===== config.mk =====
export PLATFORM = ihp-sg13g2
export DESIGN_NAME = fde_sequencer
export DESIGN_NICKNAME = d
export VERILOG_FILES = /design/src/rtl/fde_sequencer_pkg.sv /design/src/rtl/fde_pc_reg.sv /design/src/rtl/fde_sequencer.sv
export SDC_FILE = /design/constraint.sdc
export NUM_CORES = 1
export LEC_CHECK = 0
export BUFFER_PORTS_ARGS = -buffer_cell sg13g2_buf_2
export CAP_MARGIN = 20
export CORE_MARGIN = 35
export CORE_UTILIZATION = 30
export CTS_BUF_LIST = sg13g2_buf_8
export CTS_CLUSTER_DIAMETER = 80
export CTS_CLUSTER_SIZE = 4
export DETAILED_ROUTE_END_ITERATION = 10
export PLACE_DENSITY_LB_ADDON = 0.3
export SYNTH_ARGS = -nofsm -noshare
export SYNTH_HDL_FRONTEND = slang
export SYNTH_SLANG_ARGS = --single-unit

===== constraint.sdc =====
create_clock -name clk_i -period 1.05 [get_ports clk_i]
set_input_delay 0 -clock clk_i [delete_from_list [all_inputs] [get_ports clk_i]]
set_output_delay 0 -clock clk_i [all_outputs]
set_load 0.005 [all_outputs]

===== src/rtl/fde_sequencer_pkg.sv =====
// Shared definitions for the miniCPU fetch/decode/execute sequencer:
// FSM state encoding and the opcodes the sequencer itself interprets.
package fde_sequencer_pkg;

  typedef enum logic [2:0] {
    ST_IDLE   = 3'd0,
    ST_FETCH  = 3'd1,
    ST_DECODE = 3'd2,
    ST_EXEC   = 3'd3,
    ST_WB     = 3'd4,
    ST_HALT   = 3'd5
  } fdeState_e;

  localparam logic [3:0] OPC_NOP  = 4'h0;
  localparam logic [3:0] OPC_HALT = 4'hF;

endpackage


===== src/rtl/fde_pc_reg.sv =====
// Program counter for the sequencer: async active-low clear, increment
// enable, natural wrap from 2**PC_W-1 back to 0.
module fde_pc_reg #(
  parameter int PC_W = 4
) (
  input  logic            clk_i,
  input  logic            reset_ni,
  input  logic            inc_i,
  output logic [PC_W-1:0] pc_o
);

  logic [PC_W-1:0] pc_q;
  logic [PC_W-1:0] pc_d;

  always_comb begin
    pc_d = pc_q;
    if (inc_i) begin
      pc_d = pc_q + PC_W'(1);
    end
  end

  always_ff @(posedge clk_i or negedge reset_ni) begin
    if (!reset_ni) begin
      pc_q <= '0;
    end else begin
      pc_q <= pc_d;
    end
  end

  assign pc_o = pc_q;

endmodule


===== src/rtl/fde_sequencer.sv =====
// Fetch/decode/execute sequencer for the miniCPU core: walks pc through
// instruction memory, decodes each word, drives the ALU and retires results.
module fde_sequencer
  import fde_sequencer_pkg::*;
#(
  parameter int PC_W   = 4,
  parameter int DATA_W = 8,
  parameter int OP_W   = 4
) (
  input  logic                     clk_i,
  input  logic                     reset_ni,
  input  logic                     stop_i,
  output logic                     imem_req_o,
  output logic [PC_W-1:0]          imem_addr_o,
  input  logic                     imem_valid_i,
  input  logic [OP_W+2*DATA_W-1:0] imem_rdata_i,
  output logic                     alu_start_o,
  input  logic                     alu_done_i,
  input  logic [DATA_W-1:0]        alu_result_i,
  output logic [OP_W-1:0]          opcode_o,
  output logic [DATA_W-1:0]        operand_1_o,
  output logic [DATA_W-1:0]        operand_2_o,
  output logic [DATA_W-1:0]        result_o,
  output logic [PC_W-1:0]          pc_o,
  output logic                     retire_o,
  output logic                     halted_o
);

  localparam int INSTR_W = OP_W + 2 * DATA_W;

  fdeState_e state_q, state_d;

  logic [INSTR_W-1:0] instr_q, instr_d;
  logic [OP_W-1:0]    opcode_q, opcode_d;
  logic [DATA_W-1:0]  operand1_q, operand1_d;
  logic [DATA_W-1:0]  operand2_q, operand2_d;
  logic [DATA_W-1:0]  result_q, result_d;
  logic               aluStarted_q;
  logic               pcInc;

  logic [OP_W-1:0]   instrOp;
  logic [DATA_W-1:0] instrOperand1;
  logic [DATA_W-1:0] instrOperand2;

  assign instrOp       = instr_q[INSTR_W-1 -: OP_W];
  assign instrOperand1 = instr_q[2*DATA_W-1 -: DATA_W];
  assign instrOperand2 = instr_q[DATA_W-1:0];

  always_ff @(posedge clk_i or negedge reset_ni) begin
    if (!reset_ni) begin
      state_q <= ST_IDLE;
    end else begin
      state_q <= state_d;
    end
  end

  // stop is only honoured at instruction boundaries (IDLE and WB).
  always_comb begin
    state_d = state_q;
    unique case (state_q)
      ST_IDLE:   state_d = stop_i ? ST_IDLE : ST_FETCH;
      ST_FETCH:  if (imem_valid_i) state_d = ST_DECODE;
      ST_DECODE: begin
        if (instrOp == OP_W'(OPC_HALT)) begin
          state_d = ST_HALT;
        end else if (instrOp == OP_W'(OPC_NOP)) begin
          state_d = ST_WB;
        end else begin
          state_d = ST_EXEC;
        end
      end
      ST_EXEC:   if (alu_done_i) state_d = ST_WB;
      ST_WB:     state_d = stop_i ? ST_IDLE : ST_FETCH;
      ST_HALT:   state_d = ST_HALT;
      default:   state_d = ST_IDLE;
    endcase
  end

  always_comb begin
    imem_req_o  = (state_q == ST_FETCH);
    alu_start_o = (state_q == ST_EXEC) && !aluStarted_q;
    retire_o    = (state_q == ST_WB);
    halted_o    = (state_q == ST_HALT);
    pcInc       = (state_q == ST_WB);
  end

  always_comb begin
    instr_d    = instr_q;
    opcode_d   = opcode_q;
    operand1_d = operand1_q;
    operand2_d = operand2_q;
    result_d   = result_q;
    if (state_q == ST_FETCH && imem_valid_i) begin
      instr_d = imem_rdata_i;
    end
    if (state_q == ST_DECODE) begin
      opcode_d   = instrOp;
      operand1_d = instrOperand1;
      operand2_d = instrOperand2;
    end
    if (state_q == ST_EXEC && alu_done_i) begin
      result_d = alu_result_i;
    end
  end

  // aluStarted_q is high from the second EXEC cycle on, so the start is a single pulse.
  always_ff @(posedge clk_i or negedge reset_ni) begin
    if (!reset_ni) begin
      instr_q      <= '0;
      opcode_q     <= '0;
      operand1_q   <= '0;
      operand2_q   <= '0;
      result_q     <= '0;
      aluStarted_q <= 1'b0;
    end else begin
      instr_q      <= instr_d;
      opcode_q     <= opcode_d;
      operand1_q   <= operand1_d;
      operand2_q   <= operand2_d;
      result_q     <= result_d;
      aluStarted_q <= (state_q == ST_EXEC);
    end
  end

  fde_pc_reg #(
    .PC_W(PC_W)
  ) uPcReg (
    .clk_i   (clk_i),
    .reset_ni(reset_ni),
    .inc_i   (pcInc),
    .pc_o    (pc_o)
  );

  assign imem_addr_o = pc_o;
  assign opcode_o    = opcode_q;
  assign operand_1_o = operand1_q;
  assign operand_2_o = operand2_q;
  assign result_o    = result_q;

endmodule


==> reports/qor.yml, run 1 <==
layout:
  fin_area_um2: 5280
  antenna_cells: 0
  nets: 291
  area_growth_pct: 26.7
  drive_gt1_share_pct: 37.5
  fillers: 791
sta:
  slew_headroom_pct: 89.0
  setup_ws_ns: 0.0628
  tns_ns: 0
  period_minus_slack_ns: 0.987
  hold_viol: 0
  rsz0062_at_grt: "no"
  fin_skew_ns: 0.00380
  fmax_ghz: 1.01
  setup_viol: 0
  post-route-period-util_pct: 94.0
  worstMarginPinSlew_ns: 0.275
  drv_fanout: 0
  hold_ws_ns: 0.0149
  maxSlewViolCount: 0
route:
  drc_errors: 0
  ant_nets: 0
  wl_per_cell_um: 33.4
  drt-initial-drc-count: 43
  wirelength_um: 8560
  num_vias: 1399
  routed_via_density: 5.46
  first_pass_iters: 4
cts:
  cts-root-buf: "buf_8"
  insertion_delay_ns: 0.18
  path_clk_slew_ns: 0.03
  cts_inserted_buffers: 9
  post-cts-setup-buffers: 0
  clk_path_buf_depth: 2
  htree_levels: 3
  clock_sinks: 56
  cts_tree: "built"
power:
  power_mw: 7.97
  leakage_nw: 544
  ir_drop_v: 0.0106
  p_per_area_nw_per_um2: 1510
synthesis:
  synth_comb_area_leader: "multiplexers"
  yosysMostFrequentCell: "dfrbpq_1"
  synthMuxAreaShare_pct: 20.9
  synth_flop_cell: "dfrbpq_1"
  syn_area_per_cell_um2: 27.2
  syn-num-nets: 186
  yosysWarnings: 1
  yosysSeqAreaShare_pct: 65.8
  synth-xor-area-share_pct: 1.39
  synth_common_cells: "dfrbpq_1 (56), mux2_1 (47), nor2_1 (7)"
  synthSimpleGateAreaFrac_pct: 6.18
  synthCells: 153
  ys_types: 28
  synth_top_area_share_pct: 65.8
  synth_seq_cells: 56
  syn_area_um2: 4170
  synth_compound_area_share_pct: 1.13
  synth_top_area_cell: "dfrbpq_1"
  synth.area.top_cells: "dfrbpq_1 (66%), mux2_1 (20%), nor2_1 (1.2%)"
global_route:
  grt_pass1_vias: 1558
  grt_pass1_wl_um: 12300
  grt_overflow: 0
  antenna_found_initial: 0
  grt_util_all_layers_pct: 3.25
  grt_max_degree: 9
critical_path:
  cp.arrival_ns: 1.04
  cp.required_ns: 1.10
  crit_type: "reg2reg"
  start_kind: "flop"
  crit_path_max_fanout: 8
  crit_path_end_kind: "flop"
placed_design:
  place_ws_ns: 0.0282
  placed_area_um2: 4930
  dpl.hpwl_um: 6950
  gp_congestion: 0.513
  port_buffers: 72
floorplan:
  tap_cells: 0
  start_util_pct: 31.3
  boundaryPins: 73
  die_x_um: 188
  die_area_um2: 35300
  die_h_um: 188
  placementRows: 30
  core_um2: 13300
worst_hold_path:
  worstHoldPathType: "in2reg"
job:
  maxCapViolCount: 0
status:
  status: "completed"
[through the flow]
stage | util [%] | std cells
after floorplan | - | 153
after global placement | 37.0 | 239
after detailed placement | 37.0 | 239
after CTS | 38.6 | 248
after global routing | 39.6 | 256
final | 39.6 | 256
[power breakdown]
part | internal, mW | switching (mW)
clock network | 0.631 | 0.489
logic | 1.37 | 0.740
registers | 4.35 | 0.393
total | 6.35 | 1.62
[sequential cells by signal, indices dropped and copies added (netlist names)]
| name | flops |
|---|---|
| aluStarted_q | 1 |
| instr_q | 20 |
| opcode_o | 4 |
| operand_1_o | 8 |
| operand_2_o | 8 |
| result_o | 8 |
| state_q | 3 |
| uPcReg.pc_o | 4 |
[per-layer routing]
layer / GRT usage, % / routed length [um] / vias up
Metal2: 7.58 / 4580 / 610
Metal3: 5.60 / 3970 / 4
Metal4: 0 / 13 / 0
Metal5: 0 / 0 / -
Metal1: - / - / 785
[what timing repair did]
item	in CTS	in global routing
endpoints found under the hold margin	0	8
hold buffers	0	8
resized for setup	0	2
endpoints found under the setup margin	0	11
[cell type report]
cell class	instances	area, um^2	area share (%)
Clock buffer	9	212	4.02
Inverter	4	34.5	0.653
Multi-Input combinational cell	83	1240	23.4
Sequential cell	56	2740	52.0
Timing Repair Buffer	104	1050	20.0
[critical path: stages, from the launching register on]
cell	delay [ns]
dfrbpq_1	0.26
inv_8	0.05
nor4_2	0.14
buf_4	0.16
buf_8	0.10
mux2_1	0.16
[layout by cell type (no fill, tap or decap)]
cell type	Yosys	routed
a21o_1	1	1
a221oi_1	1	1
a22oi_1	1	1
and2_1	2	2
and4_1	1	1
buf_1	4	12
buf_2	2	77
buf_4	1	3
buf_8	2	13
dfrbpq_1	56	56
dlygate4sd3_1	0	8
inv_1	3	3
inv_8	1	1
mux2_1	47	47
mux2_2	1	1
nand2_1	3	3
nand2b_1	2	2
nand3_1	1	1
nand3b_1	1	1
nor2_1	7	7
nor2b_1	3	3
nor3_1	2	2
nor4_1	3	3
nor4_2	1	1
o21ai_1	1	1
or3_1	1	1
xnor2_1	2	2
xor2_1	2	2
[cells by family after synthesis]
group                     after synthesis
AOI/OAI and AO/OA                       4
xor gates and xnor gates                4
buffers and inverters                  14
DFF                                    56
muxes                                  48
and+or+nand+nor                        27
[worst paths after layout]
path	startpoint	endpoint	slack, ns	depth (start not counted)
min in group asynchronous	reset_ni	operand_2_o[0]	0.04	1
min reg2reg	uPcReg.pc_o[3]	uPcReg.pc_o[3]	0.30	1
max reg2reg	state_q[0]	instr_q[8]	0.06	5
max in group asynchronous	reset_ni	instr_q[17]	0.68	3
min	alu_result_i[7]	result_o[7]	0.01	2
max	state_q[0]	instr_q[8]	0.06	5
No activity file was read; power rests on OpenSTA's default activity.
==> run 2, diff against run 1 <==
--- a/config.mk
+++ b/config.mk
@@ -14,6 +14,7 @@
 export CTS_CLUSTER_SIZE = 4
 export DETAILED_ROUTE_END_ITERATION = 10
 export PLACE_DENSITY_LB_ADDON = 0.3
+export RECOVER_POWER = 25
 export SYNTH_ARGS = -nofsm -noshare
 export SYNTH_HDL_FRONTEND = slang
 export SYNTH_SLANG_ARGS = --single-unit
==> run 2 against run 1 <==
  * Via count barely moved
  * Routed wire length barely moved
  * Clock skew barely moved
  * Largest cell class unchanged
  * Worst hold slack barely moved
  * Setup slack barely moved
  * Non-clock buffer count did not move
  * Largest power group unchanged
  * Highest routed layer unchanged
  * Register-to-register slack barely moved
  * First-iteration DRC count fell by 12%
==> reports/qor.yml, run 2 (synthesis results as in run 1) <==
route:
  ant_nets: 0
  num_vias: 1398
  drt-initial-drc-count: 38
  routed_via_density: 5.46
  wl_per_cell_um: 33.4
  first_pass_iters: 4
  wirelength_um: 8560
  drc_errors: 0
power:
  power_mw: 7.97
  ir_drop_v: 0.0105
  p_comb_share_pct: 26.4
  power.clock.fraction_pct: 14.1
  power_frac_seq_pct: 59.5
  p_sw_share_pct: 20.4
  p_per_area_nw_per_um2: 1510
  power_switching_mw: 1.62
  p_int_mw: 6.35
  leakage_nw: 544
sta:
  worstMarginPinSlew_ns: 0.273
  post-route-period-util_pct: 94.0
  rsz0062_at_grt: "no"
  tns_ns: 0
  period_minus_slack_ns: 0.987
  drv_fanout: 0
  fin_skew_ns: 0.00378
  hold_ws_ns: 0.0149
  setup_viol: 0
  hold_viol: 0
  fmax_ghz: 1.01
  maxSlewViolCount: 0
  slew_headroom_pct: 89.1
floorplan:
  start_util_pct: 31.3
  die_h_um: 188
  core_um2: 13300
  tap_cells: 0
  boundaryPins: 73
  die_area_um2: 35300
  die_x_um: 188
  placementRows: 30
placed_design:
  port_buffers: 72
  gp_congestion: 0.513
  place_inst: 239
  dpl.hpwl_um: 6950
layout:
  layout_commonest_cell: "buf_2"
  multi_input_area_um2: 1240
  top_register: "instr_q"
  final_cells: 256
  largest_reg_flops: 20
  area_growth_pct: 26.4
  fillers: 795
  drive_gt1_share_pct: 35.9
  antenna_cells: 0
  register_area_um2: 2740
  final_cell_mix: "buf_2 (74), dfrbpq_1 (56), mux2_1 (47)"
  nets: 291
global_route:
  grt_pass1_wl_um: 12300
  antenna_found_initial: 0
  grt_pass1_vias: 1558
  grt_max_degree: 9
  grt_util_all_layers_pct: 3.25
  grt_overflow: 0
cts:
  cts-root-buf: "buf_8"
  cts_tree: "built"
  insertion_delay_ns: 0.18
  post-cts-setup-buffers: 0
  htree_levels: 3
  clock_sinks: 56
  path_clk_slew_ns: 0.03
  clk_path_buf_depth: 2
  cts_inserted_buffers: 9
critical_path:
  crit_path_max_fanout: 8
  crit_type: "reg2reg"
  cp.required_ns: 1.10
  crit_path_end_kind: "flop"
  start_kind: "flop"
  cp.arrival_ns: 1.04
worst_hold_path:
  worstHoldPathType: "in2reg"
status:
  status: "completed"
job:
  maxCapViolCount: 0
[run 2: cell count changes in the layout (fill, tap and decap cells not counted)]
cell / delta
buf_2: -3
buf_4: -1
buf_1: +4
[run 2: layout make-up]
type	count	area share [%]
Multi-Input combinational cell	83	23.5
Sequential cell	56	52.1
Clock buffer	9	4.03
Inverter	4	0.654
Timing Repair Buffer	104	19.8
[run 2: per-layer routing]
| metal | GRT usage [%] | vias to the layer above | wire [um] |
|---|---|---|---|
| Metal4 | 0 | 0 | 13 |
| Metal5 | 0 | - | 0 |
| Metal1 | - | 785 | - |
| Metal3 | 5.60 | 4 | 3960 |
| Metal2 | 7.58 | 609 | 4580 |
[run 2: final timing paths]
path                       cells past startpoint  slack (ns)             end             from
min in group asynchronous                      1        0.10  operand_2_o[0]         reset_ni
hold / removal                                 2        0.01     result_o[7]  alu_result_i[7]
max in group asynchronous                      3        0.53     result_o[2]         reset_ni
setup / recovery                               5        0.06      instr_q[8]       state_q[0]
hold reg to reg                                1        0.30  uPcReg.pc_o[3]   uPcReg.pc_o[3]
setup reg to reg                               5        0.06      instr_q[8]       state_q[0]
[run 2: power by group through the flow]
| stage | sequential [mW] | combinational (mW) | clock, mW |
|---|---|---|---|
| after floorplan | 4.70 | 1.31 | 0 |
| after global placement | 4.78 | 2.14 | 0 |
| after detailed placement | 4.79 | 2.16 | 0 |
| after CTS | 4.77 | 2.16 | 1.16 |
| after global routing | 4.85 | 2.32 | 1.24 |
| final | 4.74 | 2.10 | 1.12 |
[run 2: metrics by stage]
step | cell area [um^2] | worst slack [ns] | util [%]
floorplan | 4170 | 0.0848 | -
global placement | 4930 | 0.0475 | 37.0
detailed placement | 4930 | 0.0282 | 37.0
finish | 5270 | 0.0631 | 39.5
global route | 5270 | 0.0161 | 39.5
CTS | 5140 | 0.0184 | 38.6
[run 2: what timing repair did]
action | in CTS | in global routing
endpoints found under the hold margin | 0 | 8
hold buffers | 0 | 8
gates resized for setup | 0 | 2
setup endpoints to repair | 0 | 11
[run 2: critical path: stages (launching register included)]
cell and delay (ns):
dfrbpq_1 0.26, inv_8 0.05, nor4_2 0.14, buf_4 0.16, buf_8 0.10, mux2_1 0.16
==> run 3, diff against run 2 <==
--- a/config.mk
+++ b/config.mk
@@ -8,13 +8,14 @@
 export BUFFER_PORTS_ARGS = -buffer_cell sg13g2_buf_2
 export CAP_MARGIN = 20
 export CORE_MARGIN = 35
-export CORE_UTILIZATION = 30
+export CORE_UTILIZATION = 35
 export CTS_BUF_LIST = sg13g2_buf_8
 export CTS_CLUSTER_DIAMETER = 80
 export CTS_CLUSTER_SIZE = 4
 export DETAILED_ROUTE_END_ITERATION = 10
 export PLACE_DENSITY_LB_ADDON = 0.3
 export RECOVER_POWER = 25
+export SKIP_CTS_REPAIR_TIMING = 1
 export SYNTH_ARGS = -nofsm -noshare
 export SYNTH_HDL_FRONTEND = slang
 export SYNTH_SLANG_ARGS = --single-unit
==> run 3 against run 2 <==
  * Setup slack better by 0.022 ns
  * First-iteration DRC count is 18% lower
  * Register-to-register slack better by 0.02 ns
  * Via count shrank 5.4%
  * Non-clock buffer count down 12
  * Sequential cell count unchanged
  * Worst hold slack barely moved
  * Largest cell class unchanged
  * Largest power group unchanged
  * Highest routed layer is now Metal3
==> reports/qor.yml, run 3 (synthesis results as in run 1) <==
critical_path:
  crit_chain: "inv_8 -> nor4_2 -> buf_2 -> mux2_1"
  start_kind: "flop"
  critical_path.max_stage_delay_ns: 0.22
  cp.required_ns: 1.10
  cp.buffers_inverters: 2
  cp_slowest_cell: "dfrbpq_2"
  cp.arrival_ns: 1.02
  crit_type: "reg2reg"
  crit_path_end_kind: "flop"
  crit_path_max_fanout: 8
  critPathTopFamily: "buffers and inverters"
cts:
  clock_sinks: 56
  htree_levels: 3
  path_clk_slew_ns: 0.03
  clk_path_buf_depth: 2
  cts-root-buf: "buf_8"
  cts_inserted_buffers: 9
  cts_tree: "built"
  insertion_delay_ns: 0.17
power:
  power_mw: 7.92
  leakage_nw: 441
  p_per_area_nw_per_um2: 1550
  ir_drop_v: 0.0168
layout:
  antenna_cells: 0
  top_register: "instr_q"
  drive_gt1_share_pct: 37.7
  largest_reg_flops: 20
  final_cell_mix: "buf_2 (75), dfrbpq_1 (55), mux2_1 (47)"
  nets: 279
  layout_commonest_cell: "buf_2"
  area_growth_pct: 22.3
floorplan:
  placementRows: 28
  die_x_um: 179
  start_util_pct: 36.1
  core_um2: 11500
  die_area_um2: 32100
  boundaryPins: 73
  die_h_um: 179
  tap_cells: 0
sta:
  tns_ns: 0
  period_minus_slack_ns: 0.965
  maxSlewViolCount: 0
  slew_headroom_pct: 89.3
  rsz0062_at_grt: "no"
  drv_fanout: 0
  worstMarginPinSlew_ns: 0.268
  hold_ws_ns: 0.0148
  fin_skew_ns: 0.00273
  setup_ws_ns: 0.0847
  post-route-period-util_pct: 91.9
  hold_viol: 0
  setup_viol: 0
  fmax_ghz: 1.04
route:
  wirelength_um: 8190
  num_vias: 1322
  drc_errors: 0
  routed.top_layer: "Metal3"
  wl_per_cell_um: 33.6
  wl_metal3_um: 3970
  dr_wl_metal4_um: 0
  first_pass_iters: 4
  routed_via_density: 5.42
  drt-initial-drc-count: 31
  ant_nets: 0
  metal2_length_um: 4220
placed_design:
  port_buffers: 72
  gp_congestion: 0.534
  dpl.hpwl_um: 6900
  place_ws_ns: 0.00595
job:
  maxCapViolCount: 0
status:
  status: "completed"
global_route:
  antenna_found_initial: 0
  grt_pass1_wl_um: 11500
  grt_max_degree: 9
  grt_pass1_vias: 1544
  grt_overflow: 0
  grt_util_all_layers_pct: 3.48
worst_hold_path:
  worstHoldPathType: "in2reg"
[run 3: final timing paths]
path                             startpoint              to  slack [ns]  cells past startpoint
setup / recovery                 state_q[0]     instr_q[19]        0.08                      4
hold / removal             imem_rdata_i[17]     instr_q[17]        0.01                      2
setup reg to reg                 state_q[0]     instr_q[19]        0.08                      4
hold reg to reg              uPcReg.pc_o[3]  uPcReg.pc_o[3]        0.28                      1
max in group asynchronous          reset_ni      instr_q[8]        0.42                      3
min in group asynchronous          reset_ni      instr_q[1]        0.13                      1
[run 3: where the power goes]
group	total (mW)	switching [mW]	internal [mW]
sequential	4.73	0.378	4.36
clock	1.10	0.472	0.631
combinational	2.09	0.750	1.34
total	7.92	1.60	6.32
[run 3: routing by layer]
metal	vias to the layer above	global-route usage [%]
Metal5	-	0
Metal1	761	-
Metal3	0	6.10
Metal2	561	8.02
Metal4	0	0
[run 3: area by class of cell]
cell class	count	area (um^2)
inverters	4	34.5
flip-flops and latches	56	2750
repair buffers	92	869
fillers	659	6440
clock buffers	9	212
multi-input cells	83	1240
[run 3: per-stage QoR]
stage,cell area [um^2],std cells,utilization [%]
after floorplan,4170,153,-
after global placement,4880,235,42.4
after detailed placement,4880,235,42.4
after CTS,5100,244,44.2
after global routing,5100,244,44.2
final,5100,244,44.2
